`config.mk`:
```
export PLATFORM = ihp-sg13g2
export DESIGN_NAME = coffee_dispense_seq
export DESIGN_NICKNAME = d
export VERILOG_FILES = /design/src/rtl/coffee_dispense_seq.sv
export SDC_FILE = /design/constraint.sdc
export NUM_CORES = 1
export LEC_CHECK = 0
export ABC_AREA = 0
export BUFFER_PORTS_ARGS = -buffer_cell sg13g2_buf_2
export CORE_MARGIN = 24
export CORE_UTILIZATION = 45
export CTS_BUF_LIST = sg13g2_buf_8
export DETAILED_ROUTE_END_ITERATION = 12
export HOLD_SLACK_MARGIN = 0.03
export PLACE_DENSITY = 0.75
export SYNTH_ARGS = -nofsm -noshare
export SYNTH_HDL_FRONTEND = slang
export SYNTH_SLANG_ARGS = --single-unit
```
`constraint.sdc`:
```
create_clock -name clk -period 1.3 [get_ports clk]
set_input_delay 0.065 -clock clk [delete_from_list [all_inputs] [get_ports clk]]
set_output_delay 0.065 -clock clk [all_outputs]
set_load 0.005 [all_outputs]
```
`src/rtl/coffee_dispense_seq.sv`:
```
// Brewing sequencer: accepts one drink order per handshake and steps the
// grinder, pump, milk and foam actuators for fixed cycle counts, halting on faults.
module coffee_dispense_seq #(
    parameter int GRIND_CYC = 8,
    parameter int BREW_CYC  = 16,
    parameter int MILK_CYC  = 12,
    parameter int FOAM_CYC  = 6,
    parameter int CNT_W     = 8
) (
    input  logic       clk,
    input  logic       rst,
    input  logic       req_valid,
    input  logic [1:0] req_drink,
    output logic       req_ready,
    input  logic       cup_present,
    input  logic       water_ok,
    input  logic       clear_err,
    output logic       grinder_en,
    output logic       pump_en,
    output logic       milk_en,
    output logic       foam_en,
    output logic       busy,
    output logic       done,
    output logic       error,
    output logic [2:0] current_state
);

    typedef enum logic [2:0] {
        S_IDLE  = 3'b000,
        S_GRIND = 3'b001,
        S_BREW  = 3'b010,
        S_MILK  = 3'b011,
        S_FOAM  = 3'b100,
        S_DONE  = 3'b101,
        S_FAULT = 3'b110
    } state_t;

    localparam logic [1:0] ESPRESSO   = 2'b01;
    localparam logic [1:0] CAPPUCCINO = 2'b11;

    localparam logic [CNT_W-1:0] GRIND_LD = CNT_W'(GRIND_CYC - 1);
    localparam logic [CNT_W-1:0] BREW_LD  = CNT_W'(BREW_CYC - 1);
    localparam logic [CNT_W-1:0] MILK_LD  = CNT_W'(MILK_CYC - 1);
    localparam logic [CNT_W-1:0] FOAM_LD  = CNT_W'(FOAM_CYC - 1);

    state_t           state_q, state_d;
    logic [CNT_W-1:0] cnt_q, cnt_d;
    logic [1:0]       drink_q, drink_d;
    logic             active;
    logic             fault;

    always_ff @(posedge clk or posedge rst) begin
        if (rst) begin
            state_q <= S_IDLE;
            cnt_q   <= '0;
            drink_q <= '0;
        end else begin
            state_q <= state_d;
            cnt_q   <= cnt_d;
            drink_q <= drink_d;
        end
    end

    assign active = (state_q == S_GRIND) || (state_q == S_BREW) ||
                    (state_q == S_MILK)  || (state_q == S_FOAM);
    // Water level only matters while the pump runs; a missing cup aborts any step.
    assign fault  = active && (!cup_present || ((state_q == S_BREW) && !water_ok));

    always_comb begin
        state_d = state_q;
        cnt_d   = cnt_q;
        drink_d = drink_q;
        if (fault) begin
            state_d = S_FAULT;
            cnt_d   = '0;
            drink_d = '0;
        end else begin
            case (state_q)
                S_IDLE: begin
                    if (req_valid && req_ready && (req_drink != 2'b00)) begin
                        state_d = S_GRIND;
                        cnt_d   = GRIND_LD;
                        drink_d = req_drink;
                    end
                end
                S_GRIND: begin
                    if (cnt_q == '0) begin
                        state_d = S_BREW;
                        cnt_d   = BREW_LD;
                    end else begin
                        cnt_d = cnt_q - CNT_W'(1);
                    end
                end
                S_BREW: begin
                    if (cnt_q == '0) begin
                        if (drink_q == ESPRESSO) begin
                            state_d = S_DONE;
                            cnt_d   = '0;
                        end else begin
                            state_d = S_MILK;
                            cnt_d   = MILK_LD;
                        end
                    end else begin
                        cnt_d = cnt_q - CNT_W'(1);
                    end
                end
                S_MILK: begin
                    if (cnt_q == '0) begin
                        if (drink_q == CAPPUCCINO) begin
                            state_d = S_FOAM;
                            cnt_d   = FOAM_LD;
                        end else begin
                            state_d = S_DONE;
                            cnt_d   = '0;
                        end
                    end else begin
                        cnt_d = cnt_q - CNT_W'(1);
                    end
                end
                S_FOAM: begin
                    if (cnt_q == '0) begin
                        state_d = S_DONE;
                        cnt_d   = '0;
                    end else begin
                        cnt_d = cnt_q - CNT_W'(1);
                    end
                end
                S_DONE: begin
                    state_d = S_IDLE;
                    cnt_d   = '0;
                    drink_d = '0;
                end
                S_FAULT: begin
                    if (clear_err && cup_present) begin
                        state_d = S_IDLE;
                    end
                end
                default: begin
                    state_d = S_IDLE;
                    cnt_d   = '0;
                    drink_d = '0;
                end
            endcase
        end
    end

    assign req_ready     = (state_q == S_IDLE) && cup_present && water_ok;
    assign grinder_en    = (state_q == S_GRIND);
    assign pump_en       = (state_q == S_BREW);
    assign milk_en       = (state_q == S_MILK);
    assign foam_en       = (state_q == S_FOAM);
    assign done          = (state_q == S_DONE);
    assign error         = (state_q == S_FAULT);
    assign busy          = (state_q != S_IDLE);
    assign current_state = state_q;

endmodule

```
==> metrics.md, run 1 <==
| Metric | Value |
|---|---|
| Mapped Cells | 154 |
| Final setup vio count | 0 |
| Synth area leader | dfrbpq_1 |
| Metal4 WL | around 160 µm |
| Final std cells w/o fill | roughly 180 |
| Pin count of the biggest net entering global routing | 9 |
| DRT Pass-1 Iters | 4 |
| Synthesis Warnings | 1 |
| Worst setup SP type | register |
| Sequential share of the synthesized area | between 30% and 40% |
| Fin. Hold Viols | 0 |
| Status | finished, final reports clean |
| Inst Count DP | 175 |
| Syn Area/Cell | approximately 13 µm² |
| RSZ-0062 raised after global routing | false |
| Hold/Removal Path Class | in2reg |
| MaxCap Viol Count | 0 |
| Total gr overflow | 0 |
| Antenna diode count | 0 |
| Crit path time final | roughly 1.2 ns |
| Critical Path End Type | register |
| Peak supply drop | around 6.7 mV |
| Yosys reg bits | 13 |
| Initial DRC count | 174 |
| Post-synth top cells | o21ai_1, dfrbpq_1, nand2_1 |
| Routability cong. | between 0.4 and 0.5 |
| I/O pin total | 19 |
| Placeable Area | ~4300 µm² |
| CTS root buf | buf_8 |
| Finished layout cell area | 2240 µm² |
| Initial core utilization | between 40% and 50% |
| Top routing layer used | Metal4 |
| CTS max path bufs | 2 |
| Layout Skew | 0.00399 ns |
| Routed Metal2 length | between 2000 and 2500 µm |
| Die Wd | ~120 µm |
| Share of cells above drive strength 1 | 19.6% |
| H-tree depth | 1 |
| Max Fclk | between 800 and 900 MHz |
| Vias per cell | between 6 and 7 |
| DP HPWL | about 3500 µm |
| PortBufs | 18 |
| Leak pwr | ~0.14 µW |
| Wire length per cell | around 25 µm |
| Largest cells by area after synthesis | dfrbpq_1, o21ai_1, buf_8, nand2_1, a21oi_1 |
| Total Nets Final | about 190 |
| Routed Wire Length | ~4400 µm |
| Clk sinks | 13 |
| Most numerous cell in the Yosys netlist | o21ai_1 |
| Rel. slew slack | 86.2% |
| Total Routing Usage GR | under 10% |
| Vias in the first global route | ~1,200 |
| Die Y | about 120 µm |
| Clock Latency Late Sink | 0.13 ns |
| Tcrit/Tclk final | between 90% and 100% |
| Max-fanout violation count | 0 |
| DRC errors left | 0 |
| R2R Setup Slk | 0.09 ns |
| Synthesized area | around 2000 µm² |
| Yosys cell types | 30 |
| Pwr Density | 1120 nW/µm² |
| CTS tree | done |
| Kind of critical path | reg2reg |
| Area Growth Syn to Fin | 9.66% |
| Via count | approximately 1,200 |
| Post-synth top area share | 31.1% |
| Net Count, Synth | around 160 |
| Max-slew violation count | 0 |
| Dpl cell area | about 2200 µm² |
| Crit path DAT | 1.23 ns |
| Worst-Margin Slew | 0.345 ns |
| Design Power | 2510 µW |
| Critical Path RT | ~1.3 ns |
| Util after Layout | between 50 and 60% |
| N_taps | 0 |
| Antenna-violating nets left | 0 |
| Main flop type after synthesis | dfrbpq_1 |
| Die footprint | approximately 13,000 µm² |
| Metal3 WL | 2040 µm |
| Global-route wire length before repair | ~7300 µm |
| Setup TNS | 0 ns |
| Critical-path maximum fanout | 8 |
| CTS clk-pin slew, worst paths | 0.03 ns |
| TritonCTS Buffers | 3 |
| Std cell rows | 17 |
| Antenna violations before repair | 0 |
==> cells by family (layout without fill, tap and decap cells) <==
group | count (synthesis) | after routing | share of synthesized area [%]
buf+inv | 20 | 45 | 10.5
simple gates | 81 | 81 | 37.4
compound gates | 37 | 37 | 18.3
flops | 13 | 13 | 31.1
mux | 3 | 3 | 2.75
==> sequential cells by signal (all words and copies together) (netlist names) <==
signal and cells:
cnt_q 8, current_state 3, drink_q 2
==> power by group <==
group	internal (µW)	switching (µW)	total, µW
sequential	740	94.8	835
clock	173	104	277
combinational	605	793	1400
==> critical path: stages (launching register included) <==
cell,delay (ns)
dfrbpq_1,0.23
buf_2,0.14
nor2_1,0.12
a22oi_1,0.13
and2_1,0.18
or3_1,0.17
mux2_1,0.11
==> final timing paths <==
kind	from	endpoint	depth (start not counted)
max	current_state[1]$_DFFE_PP0P_	current_state[1]$_DFFE_PP0P_	6
min	req_drink[1]	drink_q[1]$_DFFE_PP0P_	3
max reg2reg	current_state[1]$_DFFE_PP0P_	current_state[1]$_DFFE_PP0P_	6
min reg2reg	cnt_q[7]$_DFFE_PP0P_	cnt_q[7]$_DFFE_PP0P_	1
max in group asynchronous	rst	cnt_q[0]$_DFFE_PP0P_	3
min in group asynchronous	rst	current_state[1]$_DFFE_PP0P_	2
==> layer usage <==
layer   vias up  GRT usage, %
Metal1      598             -
Metal3       35          7.55
Metal5        -             0
Metal4        0             0
Metal2      546          11.8
==> metrics by stage <==
step | hold slack [ns] | setup WS, ns
floorplan | 0.170 | 0.138
global placement | 0.249 | 0.124
detailed placement | 0.254 | 0.0972
CTS | 0.116 | 0.0800
global route | 0.130 | 0.00317
finish | 0.123 | 0.0877
==> cell type report <==
cell class	count	area, µm²
Clock buffer	3	70.8
Clock inverter	1	5.44
Fill cell	257	2070
Inverter	8	45.4
Multi-Input combinational cell	121	1200
Sequential cell	13	637
Timing Repair Buffer	33	281
==> cell usage in the layout (no fill, tap or decap) <==
cell	count
buf_2	23
o21ai_1	18
nand2_1	13
dfrbpq_1	13
a21oi_1	10
nor2_1	10
nand3_1	10
buf_1	10
inv_1	8
nor2b_1	8
and2_1	7
or2_1	5
nand2b_1	5
a221oi_1	5
nor3_1	5
or3_1	4
nor4_1	3
nand3b_1	3
buf_8	3
nor4_2	2
nor3_2	2
a21o_1	2
a22oi_1	2
mux2_1	2
mux2_2	1
or4_1	1
nor2_2	1
inv_2	1
nand2_2	1
and2_2	1
==> repair_timing <==
| item | in CTS | in global routing |
|---|---|---|
| hold buffers | 0 | 0 |
| setup buffers | 0 | 0 |
| gates resized for setup | 0 | 3 |
| setup endpoints to repair | 0 | 6 |
| endpoints found under the hold margin | 0 | 0 |
Note: power is estimated with default switching activity, not from simulation.
==> inputs of run 2 (changes only) <==
Settings changed: HOLD_SLACK_MARGIN 0.03 to 0.02.
Clock period 1.3 ns to 1.4 ns, I/O delays scaled along.
==> run 2 against run 1 <==
Flip-flop and latch count unchanged. Wire length up 1.5%. Fmax down 2.2%. Via count down 2.5%. Non-clock buffer count down 1. Worst setup slack better by 0.073 ns. Clock skew up 0.0019 ns.
==> metrics.md, run 2 (synthesis gave the netlist of run 1 again) <==
| Metric | Value |
|---|---|
| Cell depth of the worst hold path | 3 (unchanged) |
| Util after Layout | 51.5% (-0.50 points) |
| Max-fanout violation count | 0 (unchanged) |
| Min-Delay Endpoint | drink_q[1]$_DFFE_PP0P_ |
| Hold/Removal Path Class | in2reg |
| Hold Startpoint | req_drink[1] |
| Clock Latency Late Sink | 0.13 ns (about the same) |
| Total Nets Final | 187 (-0.53%) |
| Std cell rows | 17 (unchanged) |
| Die footprint | 13,300 µm² (unchanged) |
| Setup TNS | 0 ns (unchanged) |
| TritonCTS Buffers | 3 (unchanged) |
| Leak pwr | 0.140 µW (-0.63%) |
| Final std cells w/o fill | 178 (-0.56%) |
| N_taps | 0 (unchanged) |
| Share of cells above drive strength 1 | 16.9% (-2.7 points) |
| PortBufs | 18 (unchanged) |
| Clk sinks | 13 (unchanged) |
| Antenna violations before repair | 0 (unchanged) |
| Critical Path End Type | register |
| Hold-fix buffers at CTS | 0 (unchanged) |
| CTS tree | done |
| DRC errors left | 0 (unchanged) |
| Worst r2r src | current_state[1]$_DFFE_PP0P_ |
| Routability cong. | 0.517 (+4.1%) |
| Register area | 637 µm² (unchanged) |
| Critical-path maximum fanout | 8 (unchanged) |
| Hold_ws | 0.114 ns (-0.00865 ns) |
| Total gr overflow | 0 (unchanged) |
| H-tree depth | 1 (unchanged) |
| Layout Skew | 0.00586 ns (+0.00186 ns) |
| Rel. slew slack | 84.8% (-1.4 points) |
| Initial core utilization | 47.4% (unchanged) |
| Cells on worst reg2reg path | 6 (unchanged) |
| CTS clk-pin slew, worst paths | 0.03 ns (about the same) |
| Kind of critical path | reg2reg |
| Post-CTS Setup Bufs | 0 (unchanged) |
| Commonest non-fill, non-tap cell in the layout | buf_2 |
| Worst setup SP type | register |
| FF-to-FF End | current_state[1]$_DFFE_PP0P_ |
| Tcrit/Tclk final | 88.5% (-4.7 points) |
| Antenna-violating nets left | 0 (unchanged) |
| Max Fclk | 807 MHz (-2.2%) |
| Peak supply drop | 5.77 mV (-14%) |
| Worst-Margin Slew | 0.381 ns (+0.0358 ns) |
| Die Wd | 115 µm (unchanged) |
| Inst Count DP | 174 (-0.57%) |
| Pwr Density | 1040 nW/µm² (-7.1%) |
| Routed Wire Length | 4470 µm (+1.5%) |
| Crit path DAT | 1.26 ns (+0.03 ns) |
| Initial DRC count | 180 (+3.4%) |
| Via count | 1,149 (-2.5%) |
| Resized cells post-CTS | 0 (unchanged) |
| Wire length per cell | 25.1 µm (+2.0%) |
| DRT Pass-1 Iters | 4 (unchanged) |
| Status | finished, final reports clean |
| Antenna diode count | 0 (unchanged) |
| Total Routing Usage GR | 4.74% (+0.022 points) |
| R2R Setup Slk | 0.16 ns (+0.07 ns) |
| I/O pin total | 19 (unchanged) |
| Highest-count cells in the layout ignoring fill and taps | buf_2, o21ai_1, nand2_1, dfrbpq_1, buf_1 |
| Pin count of the biggest net entering global routing | 9 (unchanged) |
| Crit path time final | 1.24 ns (+0.0273 ns) |
| Global-route wire length before repair | 7260 µm (-0.59%) |
| Die Y | 115 µm (unchanged) |
| Filler cell count | 264 (+2.7%) |
| CTS max path bufs | 2 (unchanged) |
| Fin. Hold Viols | 0 (unchanged) |
| Design Power | 2310 µW (-8.0%) |
| Max-slew violation count | 0 (unchanged) |
| DP HPWL | 3530 µm (+1.3%) |
| Critical Path RT | 1.42 ns (+0.11 ns) |
| Final setup vio count | 0 (unchanged) |
| CTS root buf | buf_8 |
| Area Growth Syn to Fin | 8.60% |
| MaxCap Viol Count | 0 (unchanged) |
| Vias per cell | 6.46 (-2.0%) |
| Number of flip-flops in the largest register | 8 (unchanged) |
| Placeable Area | 4320 µm² (unchanged) |
| Biggest register | cnt_q |
| RSZ-0062 raised after global routing | false |
| Vias in the first global route | 1,122 (-4.6%) |
| Area of the multi-input gates | 1200 µm² (-0.75%) |
## run 2: worst max path at each step
| stage | startpoint | to | slack (ns) | cells after the start |
|---|---|---|---|---|
| 6_report | current_state[1]$_DFFE_PP0P_ | current_state[1]$_DFFE_PP0P_ | 0.16 | 6 |
| 3_5_place_dp | current_state[1]$_DFFE_PP0P_ | current_state[1]$_DFFE_PP0P_ | 0.19 | 6 |
| 4_1_cts | current_state[1]$_DFFE_PP0P_ | current_state[1]$_DFFE_PP0P_ | 0.18 | 6 |
| 5_1_grt | current_state[1]$_DFFE_PP0P_ | current_state[1]$_DFFE_PP0P_ | 0.06 | 6 |
| 3_3_place_gp | current_state[1]$_DFFE_PP0P_ | current_state[1]$_DFFE_PP0P_ | 0.20 | 6 |
| 2_1_floorplan | current_state[0]$_DFFE_PP0P_ | current_state[1]$_DFFE_PP0P_ | 0.24 | 6 |
## run 2: critical path, stage by stage, from the launching register on
cell	delay, ns
dfrbpq_1	0.18
buf_1	0.14
nor2_1	0.17
a22oi_1	0.16
and2_1	0.19
or3_1	0.18
mux2_1	0.11
## run 2: final cells by class
type	count	area share, %
Sequential cell	13	28.7
Clock buffer	3	3.18
Clock inverter	1	0.245
Inverter	8	2.04
Multi-Input combinational cell	121	53.8
Timing Repair Buffer	32	12.1
## run 2: per-stage QoR
| step | area, µm² | setup slack [ns] |
|---|---|---|
| 2_1_floorplan | 2050 | 0.238 |
| 3_3_place_gp | 2150 | 0.196 |
| 3_5_place_dp | 2150 | 0.186 |
| 4_1_cts | 2220 | 0.176 |
| 5_1_grt | 2220 | 0.0560 |
| 6_report | 2220 | 0.160 |
## run 2: power breakdown
part / internal, µW / total [µW] / switching, µW
registers: 687 / 769 / 81.8
clock network: 161 / 263 / 102
logic: 541 / 1280 / 737
## run 2: routing by layer
layer | vias up | GRT usage (%) | wire length [µm]
Metal3 | 30 | 6.94 | 1960
Metal4 | 0 | 0 | 136
Metal2 | 522 | 12.7 | 2370
Metal5 | - | 0 | 0
Metal1 | 597 | - | -
==> inputs of run 3 (changes only) <==
Settings changed: PLACE_DENSITY 0.75 to 0.78.
Clock period 1.4 ns to 1 ns, I/O delays scaled along.
==> run 3 against run 2 <==
Cell area grew 24%. Largest power group unchanged. Final cell count grew 28%. Clock power grew 34%. Sequential share of layout area shrank 5.2 points. Critical path depth is the same. Register-to-register slack lost 0.26 ns. Fmax grew 12%. Non-clock buffer count grew 49. Wire length grew 23%. Global-route usage grew 0.78 points. The flow now finishes with violations (setup timing). First-iteration DRC count grew 24%.
==> metrics.md, run 3 (synthesis gave the netlist of run 1 again) <==
| Metric | Value |
|---|---|
| Max-fanout violation count | 0 (unchanged) |
| Total gr overflow | 0 (unchanged) |
| Cell depth of the worst hold path | 3 (unchanged) |
| Layout Skew | 0.00182 ns (-0.00404 ns) |
| Max-slew violation count | 0 (unchanged) |
| Inst Count DP | 215 (+24%) |
| Rel. slew slack | 91.7% (+6.9 points) |
| Share of cells above drive strength 1 | 30.4% (+14 points) |
| Max Fclk | 907 MHz (+12%) |
| Antenna diode count | 0 (unchanged) |
| Vias per cell | 6.18 (-4.3%) |
| Number of flip-flops in the largest register | 8 (unchanged) |
| DP HPWL | 4030 µm (+14%) |
| Biggest register | cnt_q |
| Routed Wire Length | 5510 µm (+23%) |
| Leak pwr | 0.115 µW (-17%) |
| Crit path time final | 1.10 ns (-0.137 ns) |
| Initial core utilization | 47.4% (unchanged) |
| Failing checks | setup timing |
| Final setup vio count | 13 (+13) |
| Worst path buffer plus inverter count | 1 (unchanged) |
| DRT Pass-1 Iters | 4 (unchanged) |
| Worst setup SP type | register |
| Kind of critical path | reg2reg |
| Wire length per cell | 24.3 µm (-3.3%) |
| Clock Latency Late Sink | 0.13 ns (about the same) |
| Worst-Margin Slew | 0.207 ns (-0.174 ns) |
| Fin. Hold Viols | 0 (unchanged) |
| Die Wd | 115 µm (unchanged) |
| Hold/Removal Path Class | in2reg |
| DRC errors left | 0 (unchanged) |
| I/O pin total | 19 (unchanged) |
| Critical Path RT | 1.01 ns (-0.41 ns) |
| Placeable Area | 4320 µm² (unchanged) |
| Status | finished with violations |
| Area Growth Syn to Fin | 35.2% |
| RSZ-0062 raised after global routing | true |
| Util after Layout | 64.1% (+13 points) |
| CTS clk-pin slew, worst paths | 0.03 ns (about the same) |
| Crit path DAT | 1.11 ns (-0.15 ns) |
| Filler cell count | 229 (-13%) |
| Pin count of the biggest net entering global routing | 9 (unchanged) |
| Global-route wire length before repair | 8600 µm (+19%) |
| Hold-fix buffers at CTS | 0 (unchanged) |
| Tcrit/Tclk final | 110% (+22 points) |
| Clk sinks | 13 (unchanged) |
| Routed Metal2 length | 2960 µm (+25%) |
| Commonest non-fill, non-tap cell in the layout | buf_1 |
| Routability cong. | 0.509 (-1.5%) |
| Cell family contributing the most delay on the critical path | simple AND/OR/NAND/NOR gates |
| Std cell rows | 17 (unchanged) |
| TritonCTS Buffers | 3 (unchanged) |
| Antenna violations before repair | 0 (unchanged) |
| Antenna-violating nets left | 0 (unchanged) |
| Metal3 WL | 2230 µm (+14%) |
| Setup TNS | -0.968 ns (-0.968 ns) |
| CTS tree | done |
| Crit path largest cell delay | 0.19 ns (about the same) |
| Final setup margin | -0.102 ns (-0.263 ns) |
| H-tree depth | 1 (unchanged) |
| Metal4 WL | 323 µm (+140%) |
| Peak supply drop | 14.1 mV (+150%) |
| Critical path cell sequence | nor4_2 > and2_2 > nor3_2 > nand3b_1 > buf_1 > mux2_1 |
| CP Capture Point | current_state[1]$_DFFE_PP0P_ |
| CP Depth | 6 (unchanged) |
| CTS max path bufs | 2 (unchanged) |
| Worst r2r src | cnt_q[3]$_DFFE_PP0P_ |
| Via count | 1,402 (+22%) |
| Total Routing Usage GR | 5.52% (+0.78 points) |
| Vias in the first global route | 1,355 (+21%) |
| Total Nets Final | 236 (+26%) |
| Highest-count cells in the layout ignoring fill and taps | buf_1, buf_2, o21ai_1, nand2_1, nand3_1 |
| Die Y | 115 µm (unchanged) |
| Initial DRC count | 224 (+24%) |
| Slowest cell on crit path | dfrbpq_2 |
| Setup crit start | cnt_q[3]$_DFFE_PP0P_ |
| Cells on worst reg2reg path | 6 (unchanged) |
| Critical-path maximum fanout | 3 (-5) |
| MaxCap Viol Count | 0 (unchanged) |
| Pwr Density | 1480 nW/µm² (+42%) |
| PortBufs | 18 (unchanged) |
| Die footprint | 13,300 µm² (unchanged) |
| FF-to-FF End | current_state[1]$_DFFE_PP0P_ |
| N_taps | 0 (unchanged) |
| CTS root buf | buf_8 |
| R2R Setup Slk | -0.10 ns (-0.26 ns) |
| Final std cells w/o fill | 227 (+28%) |
| Critical Path End Type | register |
[run 3: cell count changes in the layout (fill, tap and decap cells not counted), moves of 4 or more]
cell | previous run | this run
dfrbpq_2 | 0 | 7
buf_2 | 20 | 32
buf_8 | 3 | 7
buf_1 | 12 | 43
dfrbpq_1 | 13 | 6
[run 3: final cells by class]
type	count	area [µm²]	area share (%)
clock buffers	3	70.8	2.56
clock inverters	1	5.44	0.197
inverters	8	45.4	1.64
multi-input cells	121	1270	45.9
flip-flops and latches	13	650	23.5
repair buffers	81	726	26.2
[run 3: repair_timing]
action	in CTS	in global routing
pin swaps	22	12
setup buffers	6	2
gates resized for setup	23	12
endpoints found under the hold margin	0	0
endpoints found under the setup margin	14	14
[run 3: power breakdown]
part / switching (µW) / internal [µW] / total (µW)
registers: 118 / 981 / 1100
logic: 1340 / 1300 / 2640
clock network: 129 / 224 / 353
total: 1590 / 2510 / 4100
[run 3: how the worst min path moves through the flow]
stage | slack (ns) | startpoint | to
finish | 0.11 | req_drink[0] | drink_q[0]$_DFFE_PP0P_
global route | 0.10 | req_drink[0] | drink_q[0]$_DFFE_PP0P_
CTS | 0.10 | req_drink[0] | drink_q[0]$_DFFE_PP0P_
detailed placement | 0.24 | req_drink[0] | drink_q[0]$_DFFE_PP0P_
global placement | 0.24 | req_drink[1] | drink_q[1]$_DFFE_PP0P_
floorplan | 0.16 | req_drink[0] | drink_q[0]$_DFFE_PP0P_
[run 3: worst reg2reg max path, stage by stage, from the launching register on]
cell and delay, ns:
dfrbpq_2 0.19, nor4_2 0.19, and2_2 0.18, nor3_2 0.06, nand3b_1 0.14, buf_1 0.10
mux2_1 0.12
[run 3: routing by layer]
metal / share of wire (%) / GRT usage [%]
Metal2: 54 / 14.9
Metal4: 5.9 / 0.137
Metal5: 0 / 0
Metal3: 40 / 7.94
[run 3: through the flow]
stage / area, µm² / total power [µW] / hold slack (ns) / worst slack (ns)
2_1_floorplan: 2080 / 2610 / 0.163 / -0.137
3_3_place_gp: 2470 / 3140 / 0.241 / -0.0705
3_5_place_dp: 2470 / 3230 / 0.240 / -0.132
4_1_cts: 2710 / 3920 / 0.102 / -0.0718
5_1_grt: 2770 / 4350 / 0.103 / -0.170
6_report: 2770 / 4100 / 0.105 / -0.102
